<file path="config.mk">
export PLATFORM = asap7
export DESIGN_NAME = dump_idx_counter
export DESIGN_NICKNAME = d
export VERILOG_FILES = /design/src/rtl/philv_dbg_pkg.sv /design/src/rtl/dump_idx_counter.sv
export SDC_FILE = /design/constraint.sdc
export NUM_CORES = 1
export LEC_CHECK = 0
export BUFFER_PORTS_ARGS = -buffer_cell BUFx2_ASAP7_75t_R
export CAP_MARGIN = 20
export CORE_AREA = 2.5 2.5 6.6 6.8
export CORNER = BC
export DETAILED_ROUTE_END_ITERATION = 16
export DIE_AREA = 0 0 9.1 9.3
export SYNTH_ARGS = -nofsm -noshare
export SYNTH_HDL_FRONTEND = slang
export SYNTH_SLANG_ARGS = --single-unit
</file>
<file path="constraint.sdc">
# times in ps, capacitances in fF
create_clock -name clk -period 150 [get_ports clk]
set_input_delay 7.5 -clock clk [delete_from_list [all_inputs] [get_ports clk]]
set_output_delay 7.5 -clock clk [all_outputs]
set_load 3 [all_outputs]
</file>
<file path="src/rtl/philv_dbg_pkg.sv">
// Shared types and constants for the end-of-program register dump checker.
package philv_dbg_pkg;

  typedef enum logic [2:0] {
    IDLE = 3'd0,
    READ = 3'd1,
    CMP  = 3'd2,
    EMIT = 3'd3,
    DONE = 3'd4
  } state_e;

  localparam int NUM_ENTRIES = 38;
  localparam int EC_BASE_IDX = 32;
  localparam int IDX_W       = 6;

  localparam logic [IDX_W-1:0] ERR_MAX = 6'd63;

  // Error counter increment that sticks at the top of its range instead of wrapping.
  function automatic logic [IDX_W-1:0] sat_inc(input logic [IDX_W-1:0] val, input logic en);
    if (en && (val != ERR_MAX)) begin
      return val + 6'd1;
    end else begin
      return val;
    end
  endfunction

endpackage

</file>
<file path="src/rtl/dump_idx_counter.sv">
// Entry index for the dump walk: clear, increment and last-entry flag.
module dump_idx_counter
  import philv_dbg_pkg::*;
#(
  parameter int LAST_IDX = NUM_ENTRIES - 1
) (
  input  logic             clk,
  input  logic             rstb,
  input  logic             clr,
  input  logic             inc,
  output logic [IDX_W-1:0] idx,
  output logic [IDX_W-1:0] idx_nxt,
  output logic             last
);

  logic [IDX_W-1:0] idx_r;
  logic [IDX_W-1:0] idx_nxt_s;

  // Next index; idx_nxt is exported so the top can load read addresses in step.
  always_comb begin
    idx_nxt_s = idx_r;
    if (clr) begin
      idx_nxt_s = {IDX_W{1'b0}};
    end else if (inc) begin
      idx_nxt_s = idx_r + IDX_W'(1);
    end else begin
      idx_nxt_s = idx_r;
    end
  end

  // Index register.
  always_ff @(posedge clk or negedge rstb) begin
    if (!rstb) begin
      idx_r <= {IDX_W{1'b0}};
    end else begin
      idx_r <= idx_nxt_s;
    end
  end

  assign idx     = idx_r;
  assign idx_nxt = idx_nxt_s;
  assign last    = (idx_r == IDX_W'(LAST_IDX));

endmodule

</file>
# == Word-level counts from Yosys, hierarchy flattened ==
# Cells that the tools add are included.
# W data, S select, Z words.
# word_totals
reg_bits,6
input_bits,4
out_inout_bits,13
elab_cells,5
# classes
n_addsub,1
n_eq_ne,1
mux,2
# ops
cell,n
$mux W6,2
$add A6 B1 Y6 const B,1
$eq A6 B6 Y1 const B,1

# == Logic depth before layout (Yosys ltp) ==
# Gate-level depths: netlist of the first run.
# depth
word_depth,3
mapped_depth,4
mapped_depth_nobuf,4

# == Worst setup path before layout of the first run ==
# Ideal clock, no wire load.
# synth_path
path_type,reg-to-reg
startpoint,register idx_r[2] (netlist: idx[2])
endpoint,register idx_r[5] (netlist: idx[5])
setup_ps,14.9
arrival_time_ps,129.0
required_time_ps,135.1
path_slack_ps,6.1
path_stages_with_launch,5
path_buffers,0
period_less_slack_ps,143.9
path_cell_list,DFFASRHQNx1 > INVx3 > AND5x2 > XNOR2x1 > AND2x4
# synth_between
elab_chain_len,3
# synth_rtl
element,line,source
from (decl),dump_idx_counter.sv:16,logic [IDX_W-1:0] idx_r;
from (signal assigned),dump_idx_counter.sv:34,idx_r <= {IDX_W{1'b0}};
from (signal assigned),dump_idx_counter.sv:36,idx_r <= idx_nxt_s;
$add A6 B1 Y6,dump_idx_counter.sv:25,idx_nxt_s = idx_r + IDX_W'(1);
$mux W6,dump_idx_counter.sv:24,end else if (inc) begin
$mux W6,dump_idx_counter.sv:22,if (clr) begin
named net idx_nxt[5],dump_idx_counter.sv:12,"output logic [IDX_W-1:0] idx_nxt,"
# The timed path passes the listed nets, and every way through them passes these cells.

# == Final worst setup path of the first run ==
# layout_path
startpoint,register idx_r[1] (netlist: idx[1])
endpoint,output port idx_nxt[4]
# layout_between
elab_chain_len,3
# layout_rtl
element,line
$add A6 B1 Y6,dump_idx_counter.sv:25
$mux W6,dump_idx_counter.sv:24
$mux W6,dump_idx_counter.sv:22
to (decl),dump_idx_counter.sv:12
# Every way passes these cells.

==> results of run 1 <==
metrics by stage:
stage	setup WS (ps)	instance area, um^2	instances	setup TNS, ps
2_1_floorplan	6.06	5.23	38	0
3_3_place_gp	0.543	7.71	89	0
3_5_place_dp	0.429	7.71	89	0
4_1_cts	-24.0	8.89	99	-108
5_1_grt	-29.2	8.98	100	-141
6_report	-23.2	8.98	100	-104
layout make-up:
type | count | area (um^2) | share of cell area
repair buffers | 29 | 2.65 | 0.295
flip-flops and latches | 6 | 2.27 | 0.253
multi-input cells | 18 | 2.26 | 0.252
well taps | 30 | 0.875 | 0.0974
inverters | 8 | 0.437 | 0.0487
tie cells | 6 | 0.262 | 0.0292
clock buffers | 3 | 0.219 | 0.0244
per-layer routing:
layer,vias up,GRT usage,wire (um)
M6,0,0,0
M3,28,0.0322,53
M1,166,-,-
M5,0,0.0172,9
M2,205,0.0393,44
M4,10,0.0134,24
M7,-,0,0
worst register-to-register path, stage delays in order, from the launching register on:
cell and delay, ps:
DFFASRHQNx1 50, INVx2 11, BUFx3 14, AO21x1 13
AND3x1 21, BUFx3 14, BUFx3 11
synth_stat cells:
cell,instances
NOR2x1,1
XNOR2x2,1
AND2x2,3
OR5x1,1
OR3x2,1
AND2x4,1
AND3x1,3
INVx3,2
OAI21x1,1
INVx1,4
TIEHIx1,1
AO21x1,1
DFFASRHQNx1,6
AND4x1,1
XNOR2x1,3
INVx2,2
AND5x2,1
report_power, final:
| part | internal (mW) | total, mW | switching [mW] |
|---|---|---|---|
| logic | 0.0208 | 0.0377 | 0.0169 |
| clock network | 0.0265 | 0.0479 | 0.0213 |
| registers | 0.0382 | 0.0409 | 0.00270 |
repair_timing:
item	CTS	global route
setup endpoints to repair	6	7
setup buffers	4	1
pin swaps	7	0
gates resized for setup	14	0
hold endpoints to repair	6	0
hold buffers	3	0
final timing paths:
check	start	end	slack (ps)	depth (start not counted)
min	clr	idx[3]	8	3
max	idx[1]	idx_nxt[4]	-23	4
min in group asynchronous	rstb	idx[3]	11	4
max in group asynchronous	rstb	idx[0]	127	4
max reg2reg	idx[0]	idx[1]	3	6
min reg2reg	idx[5]	idx[5]	53	2
logic make-up (layout without fill, tap and decap cells):
kind of cell	count (synthesis)	after routing
and+or+nand+nor	12	12
buffers and inverters	8	40
DFF	6	6
xor gates and xnor gates	4	4
AOI/OAI and AO/OA	2	2
other	1	6
==> run metrics, run 1 <==
Crit path required time=143 ps; Tmin final=173 ps; utilization after layout=0.548; htree depth=1; max cap viols=0; share of cells above drive strength 1=0.614; CTS Buf Count=3; DRT antenna net count=0; # nets final=76; wire per inst=~1.3 um; Pwr Density=between 10000 and 15000 nW/um^2; post-synthesis register bit count=6; max FFs per register=6; adder-cell share of the synthesized area=0; maximum vdd drop=0.00283 V; Clock Path Buffers=2; period utilization=1.15; DP HPWL=111 um; commonest non-fill, non-tap cell in the layout=BUFx2; most frequent cells in the layout=BUFx2, BUFx3, DFFASRHQNx1, TIEHIx1, BUFx6f; XOR/XNOR Fraction of Synth Area=0.137; first-pass GRT wire length=slightly above 200 um; sequential element share of the synthesized area=0.453; drt first pass iters=2; chip width=9.10 um; Crit. End Element=output pin; Synth area leader=DFFASRHQNx1; Routability Congestion=0.455; initial drt markers=5; Max Clk Rate=about 5800 MHz; core area=approximately 16 um^2; Largest stage delay, worst path=slightly above 50 ps; crit path kind=flip-flop to output pin; number of global-route vias before repair=419; main combinational cell family by area after synthesis=simple AND/OR/NAND/NOR gates; setup ws final=-23.2 ps; P&R area growth vs syn=79.1%; Avg Inst Size Synth=around 0.15 um^2; mapped cell area=roughly 5 um^2; # fillers=113; CTS Sinks=6; Ports=17; slowest library cell on the worst path=DFFASRHQNx1; number of library cell types mapped by synthesis=17; clock tree from TritonCTS=built; Clock Pin Slew Worst Setup and Hold Paths=9 ps; WHS=7.63 ps; die area=roughly 85 um^2; Pins Over Slew Limit=0; Layout Skew=0.985 ps; chip height=9.30 um; drc violations=0; global route overflow=0; actual slew at the worst max-slew pin=34.9 ps; largest net degree at the start of global routing=7; Compound-Gate Fraction of Synth Area=0.0407; Root Buffer=BUFx2; Slew HR=0.891; warnings from Yosys=1; Fin. Hold Viols=0; Clk Latency, worst-skew pair=approximately 26 ps; RSZ-0062 raised after global routing=true; crit path cell chain=OR5x1, XNOR2x1, AND2x2, BUFx6f; worst hold path class=input port to flip-flop; main area contributors after synthesis=DFFASRHQNx1, XNOR2x1, AND5x2; CP delay by family, top=simple AND/OR/NAND/NOR gates; crit-path max FO=4; failing checks=negative setup slack; DR vias=409; Initial Util=0.306; post-synth top area share=0.453; ANT cells=0; status=finished, violations left; total power=0.126 mW; I/O Buffers=16; Buf+Inv Stages, Crit Path=1; Pleak=5.40 nW; Synth Instances=33; CP arrival=166 ps; Detailed Route WL=around 130 um; Startpoint Class=flip-flop; Setup Viol. Count Final=7; Avg Vias per Cell=4.09; GRT Total Usage=0.0204; Simple-Gate Fraction of Synth Area=0.273; Placement Rows=15
(Power assumes the default switching activity.)
==> run 2: changes to the inputs <==
--- a/config.mk
+++ b/config.mk
@@ -7,10 +7,11 @@
 export LEC_CHECK = 0
 export BUFFER_PORTS_ARGS = -buffer_cell BUFx2_ASAP7_75t_R
 export CAP_MARGIN = 20
-export CORE_AREA = 2.5 2.5 6.6 6.8
+export CORE_AREA = 2 2 6.1 6.3
 export CORNER = BC
 export DETAILED_ROUTE_END_ITERATION = 16
-export DIE_AREA = 0 0 9.1 9.3
+export DIE_AREA = 0 0 8.1 8.3
+export MAX_ROUTING_LAYER = M5
 export SYNTH_ARGS = -nofsm -noshare
 export SYNTH_HDL_FRONTEND = slang
 export SYNTH_SLANG_ARGS = --single-unit
==> run 2 against run 1 <==
- the flow still finishes with violations (negative setup slack)
- largest cell class unchanged
- routed wire length is the same
- clock skew is essentially flat
- via count grew 2.4%
- combinational power shrank 3%
- count of clock-buffer cells in the layout is the same
- critical path type unchanged
- worst setup slack lost 1.9 ps
- fmax shrank 1.1%
- utilization grew 0.74 points
- die area shrank 21%
- clock power grew 1%
==> run metrics, run 2 (same netlist as run 1, synthesis figures left out) <==
chip width=8.10 um; Avg Vias per Cell=approximately 4.2; Startpoint Class=flip-flop; Hold Startpoint=clr; core area=between 15 and 20 um^2; number of global-route vias before repair=about 420; Root Buffer=BUFx2; ANT cells=0; setup ws final=-25.1 ps; global route overflow=0; Crit path required time=about 140 ps; Ports=17; Slew HR=0.883; Placement Rows=15; Pleak=approximately 5.4 nW; Initial Util=0.310; CP arrival=168 ps; # nets final=76; wire per inst=1.32 um; TNS Setup=-116 ps; FF+latch area=2.27 um^2; maximum vdd drop=0.00310 V; crit path kind=flip-flop to output pin; Clock Path Buffers=2; clock tree from TritonCTS=built; max FFs per register=6; largest net degree at the start of global routing=7; worst reg2reg path depth=4; share of cells above drive strength 1=0.614; I/O Buffers=16; failing checks=negative setup slack; Fin. Hold Viols=0; r2r setup slk=3 ps; CTS Buf Count=3; P&R area growth vs syn=79.1%; worst r2r dst=idx[3]; chip height=8.30 um; DP HPWL=107 um; initial drt markers=6; max cap viols=0; crit-path max FO=4; Routability Congestion=0.538; status=finished, violations left; Clk Latency, worst-skew pair=between 20 and 30 ps; Tmin final=175 ps; RSZ-0062 raised after global routing=true; commonest non-fill, non-tap cell in the layout=BUFx2; Detailed Route WL=132 um; Pwr Density=between 10000 and 15000 nW/um^2; die area=67.2 um^2; WHS=approximately 11 ps; first-pass GRT wire length=202 um; period utilization=1.17; Clock Pin Slew Worst Setup and Hold Paths=9 ps; Crit. End Element=output pin; Setup Viol. Count Final=7; drt first pass iters=2; # fillers=97; Max Clk Rate=5710 MHz; DR vias=419; Hold Path Depth=3; area of the multi-input gates=2.26 um^2; htree depth=1; CTS Sinks=6; DRT antenna net count=0; drc violations=0; most frequent cells in the layout=BUFx2, BUFx3, DFFASRHQNx1, TIEHIx1, BUFx6f; worst hold path class=input port to flip-flop; hold path endpoint=idx[5]; Layout Skew=1.01 ps; GRT Total Usage=0.0332; reg-to-reg startpoint=idx[1]; Pins Over Slew Limit=0; actual slew at the worst max-slew pin=37.4 ps
## run 2: metrics by stage
stage | total power, mW | util | instances | area [um^2] | setup WS, ps
5_1_grt | 0.130 | 0.555 | 100 | 8.98 | -30.0
3_3_place_gp | 0.0700 | 0.482 | 90 | 7.80 | 0.954
6_report | 0.126 | 0.555 | 100 | 8.98 | -25.1
2_1_floorplan | 0.0573 | - | 38 | 5.23 | 6.06
3_5_place_dp | 0.0703 | 0.482 | 90 | 7.80 | -0.797
4_1_cts | 0.123 | 0.545 | 99 | 8.82 | -25.4
## run 2: layer usage
metal,GRT usage,up-vias,wire (um)
M7,-,-,0
M6,-,0,0
M1,-,167,-
M2,0.0553,219,55
M5,0.0286,0,17
M4,0.0126,10,14
M3,0.0330,23,44
## run 2: area by class of cell
class                      count  share of cell area
tap                           30              0.0974
timing repair buffer          29               0.295
clock buffer                   3              0.0244
sequential                     6               0.253
tie                            6              0.0292
inverter                       8              0.0487
multi-input combinational     18               0.252
## run 2: power breakdown
group | switching [mW] | internal [mW] | leakage (nW)
sequential | 0.00294 | 0.0382 | 0.612
combinational | 0.0168 | 0.0199 | 4.67
clock | 0.0220 | 0.0266 | 0.130
## run 2: how the worst max path moves through the flow
| stage | start | endpoint | cells after the start |
|---|---|---|---|
| after CTS | idx[1] | idx_nxt[4] | 4 |
| after global placement | idx[3] | idx_nxt[5] | 5 |
| after global routing | idx[1] | idx_nxt[4] | 4 |
| after detailed placement | idx[1] | idx_nxt[4] | 4 |
| after floorplan | idx[2] | idx[5] | 4 |
| final | idx[1] | idx_nxt[4] | 4 |
## run 2: what timing repair did
| action | CTS | global route |
|---|---|---|
| setup buffers | 3 | 1 |
| pin swaps | 6 | 2 |
| gates cloned | 0 | 0 |
| hold endpoints to repair | 6 | 0 |
| gates resized for setup | 12 | 2 |
| endpoints found under the setup margin | 6 | 7 |
| hold buffers | 3 | 0 |
## run 2: worst max-delay path, cell delays in order, from the launching register on
cell	delay, ps
DFFASRHQNx1	53
OR5x1	40
XNOR2x1	17
AND2x2	16
BUFx6f	13
==> run 3: changes to the inputs <==
--- a/config.mk
+++ b/config.mk
@@ -11,6 +11,7 @@
 export CORNER = BC
 export DETAILED_ROUTE_END_ITERATION = 16
 export DIE_AREA = 0 0 8.1 8.3
+export GPL_TIMING_DRIVEN = 0
 export MAX_ROUTING_LAYER = M5
 export SYNTH_ARGS = -nofsm -noshare
 export SYNTH_HDL_FRONTEND = slang
==> run 3 against run 2 <==
- via count fell by 1.2%
- the run still ends with negative setup slack unresolved
- critical path type unchanged
- combinational power down 5.7%
- die area unchanged
- flip-flop and latch count stayed put
- fmax decreased by 0.68%
==> run metrics, run 3 (same netlist as run 1, synthesis figures left out) <==
drc violations=0; wl on M2=49 um; I/O Buffers=16; Internal=0.0831 mW; total power=0.123 mW; Max Clk Rate=between 5000 and 6000 MHz; GRT Total Usage=0.0313; chip width=8.10 um; share of cells above drive strength 1=0.603; hold path endpoint=idx[1]; P_sw=0.0403 mW; crit-path max FO=4; area of the multi-input gates=2.26 um^2; first-pass GRT wire length=about 190 um; CP arrival=169 ps; worst reg2reg path depth=4; Ports=17; commonest non-fill, non-tap cell in the layout=BUFx2; Avg Vias per Cell=about 4.2; M4 wire length=12 um; CTS Sinks=6; r2r setup slk=between 7 and 8 ps; ANT cells=0; Detailed Route WL=123 um; clock tree from TritonCTS=built; failing checks=negative setup slack; global route overflow=0; CTS Buf Count=3; Final Cell Area=8.81 um^2; Pins Over Slew Limit=0; maximum vdd drop=roughly 0.0038 V; Seq pwr share=0.334; Clock Power Share=0.385; # nets final=between 70 and 80; most frequent cells in the layout=BUFx2, BUFx3, DFFASRHQNx1, TIEHIx1, BUFx6f; reg-to-reg startpoint=idx[0]; Pwr Density=14000 nW/um^2; Root Buffer=BUFx2; utilization after layout=0.544; initial drt markers=10; Tmin final=176 ps; DR vias=roughly 410; period utilization=1.18; number of global-route vias before repair=409; Crit. End Element=output pin; Startpoint Class=flip-flop; FF+latch area=2.27 um^2; Hold Path Depth=3; largest net degree at the start of global routing=7; DP Worst Slack=-3.88 ps; RSZ-0062 raised after global routing=true; Placement Rows=15; Clock Path Buffers=2; crit path kind=flip-flop to output pin; status=finished, violations left; P&R area growth vs syn=75.6%; Clock Pin Slew Worst Setup and Hold Paths=9 ps; Slew HR=0.883; setup ws final=-26.3 ps; htree depth=1; Crit path required time=between 100 and 150 ps; Routability Congestion=0.539; Pleak=5.25 nW; wire per inst=1.26 um; Comb pwr share=0.281; chip height=around 8.3 um; Sw Share=0.326; core area=16.2 um^2; TNS Setup=-117 ps; die area=67.2 um^2; DP HPWL=98.5 um; Layout Skew=about 0.9 ps; max FFs per register=6; Hold Startpoint=clr; Clk Latency, worst-skew pair=26 ps; Setup Viol. Count Final=7; worst hold path class=input port to flip-flop; DR WL M3=between 40 and 50 um; Area after DPL=7.28 um^2; worst r2r dst=idx[5]; drt first pass iters=2; Fin. Hold Viols=0; max cap viols=0; # fillers=88; Initial Util=0.310; actual slew at the worst max-slew pin=37.3 ps; DRT antenna net count=0
==> run 3: changes by cell type in the layout (fill, tap and decap cells not counted), sizes merged <==
cell,delta
BUF,-2
==> run 3: power groups by stage <==
stage	registers (mW)	clock network, mW	logic, mW
final	0.0413	0.0475	0.0346
after global routing	0.0413	0.0507	0.0360
after CTS	0.0411	0.0477	0.0324
after detailed placement	0.0420	0	0.0247
after global placement	0.0420	0	0.0247
after floorplan	0.0416	0	0.0157
==> run 3: layout make-up <==
cell class,count,share of cell area
repair buffers,27,0.281
flip-flops and latches,6,0.258
multi-input cells,18,0.257
well taps,30,0.0993
inverters,8,0.0497
tie cells,6,0.0298
clock buffers,3,0.0248
==> run 3: what timing repair did <==
action                                 in CTS  in global routing
endpoints found under the hold margin       6                  0
pin swaps                                   4                  3
hold buffers                                3                  0
resized for setup                          12                  1
setup endpoints to repair                   6                  7
setup buffers                               5                  3
==> run 3: per-layer routing <==
| metal | track usage | part of all wire |
|---|---|---|
| M4 | 0.0132 | 0.098 |
| M2 | 0.0474 | 0.40 |
| M7 | - | 0 |
| M6 | - | 0 |
| M5 | 0.0218 | 0.089 |
| M3 | 0.0381 | 0.40 |
==> run 3: per-stage QoR <==
stage | cells | hold slack (ps)
floorplan | 38 | -9.40
global placement | 84 | 12.1
detailed placement | 84 | 12.1
CTS | 95 | 7.94
global route | 98 | 9.00
finish | 98 | 7.99
==> run 3: worst max-delay path by stage <==
stage / slack, ps / to / start / cells past startpoint
floorplan: 6 / idx[5] / idx[2] / 4
finish: -26 / idx_nxt[4] / idx[1] / 4
global placement: -4 / idx_nxt[5] / idx[3] / 5
CTS: -26 / idx_nxt[4] / idx[1] / 4
detailed placement: -4 / idx_nxt[5] / idx[3] / 5
global route: -31 / idx_nxt[4] / idx[1] / 4
==> run 3: critical path: stages, from the launching register on <==
cell and delay [ps]:
DFFASRHQNx1 53, OR5x1 41, XNOR2x1 18, AND2x2 16
BUFx6f 13
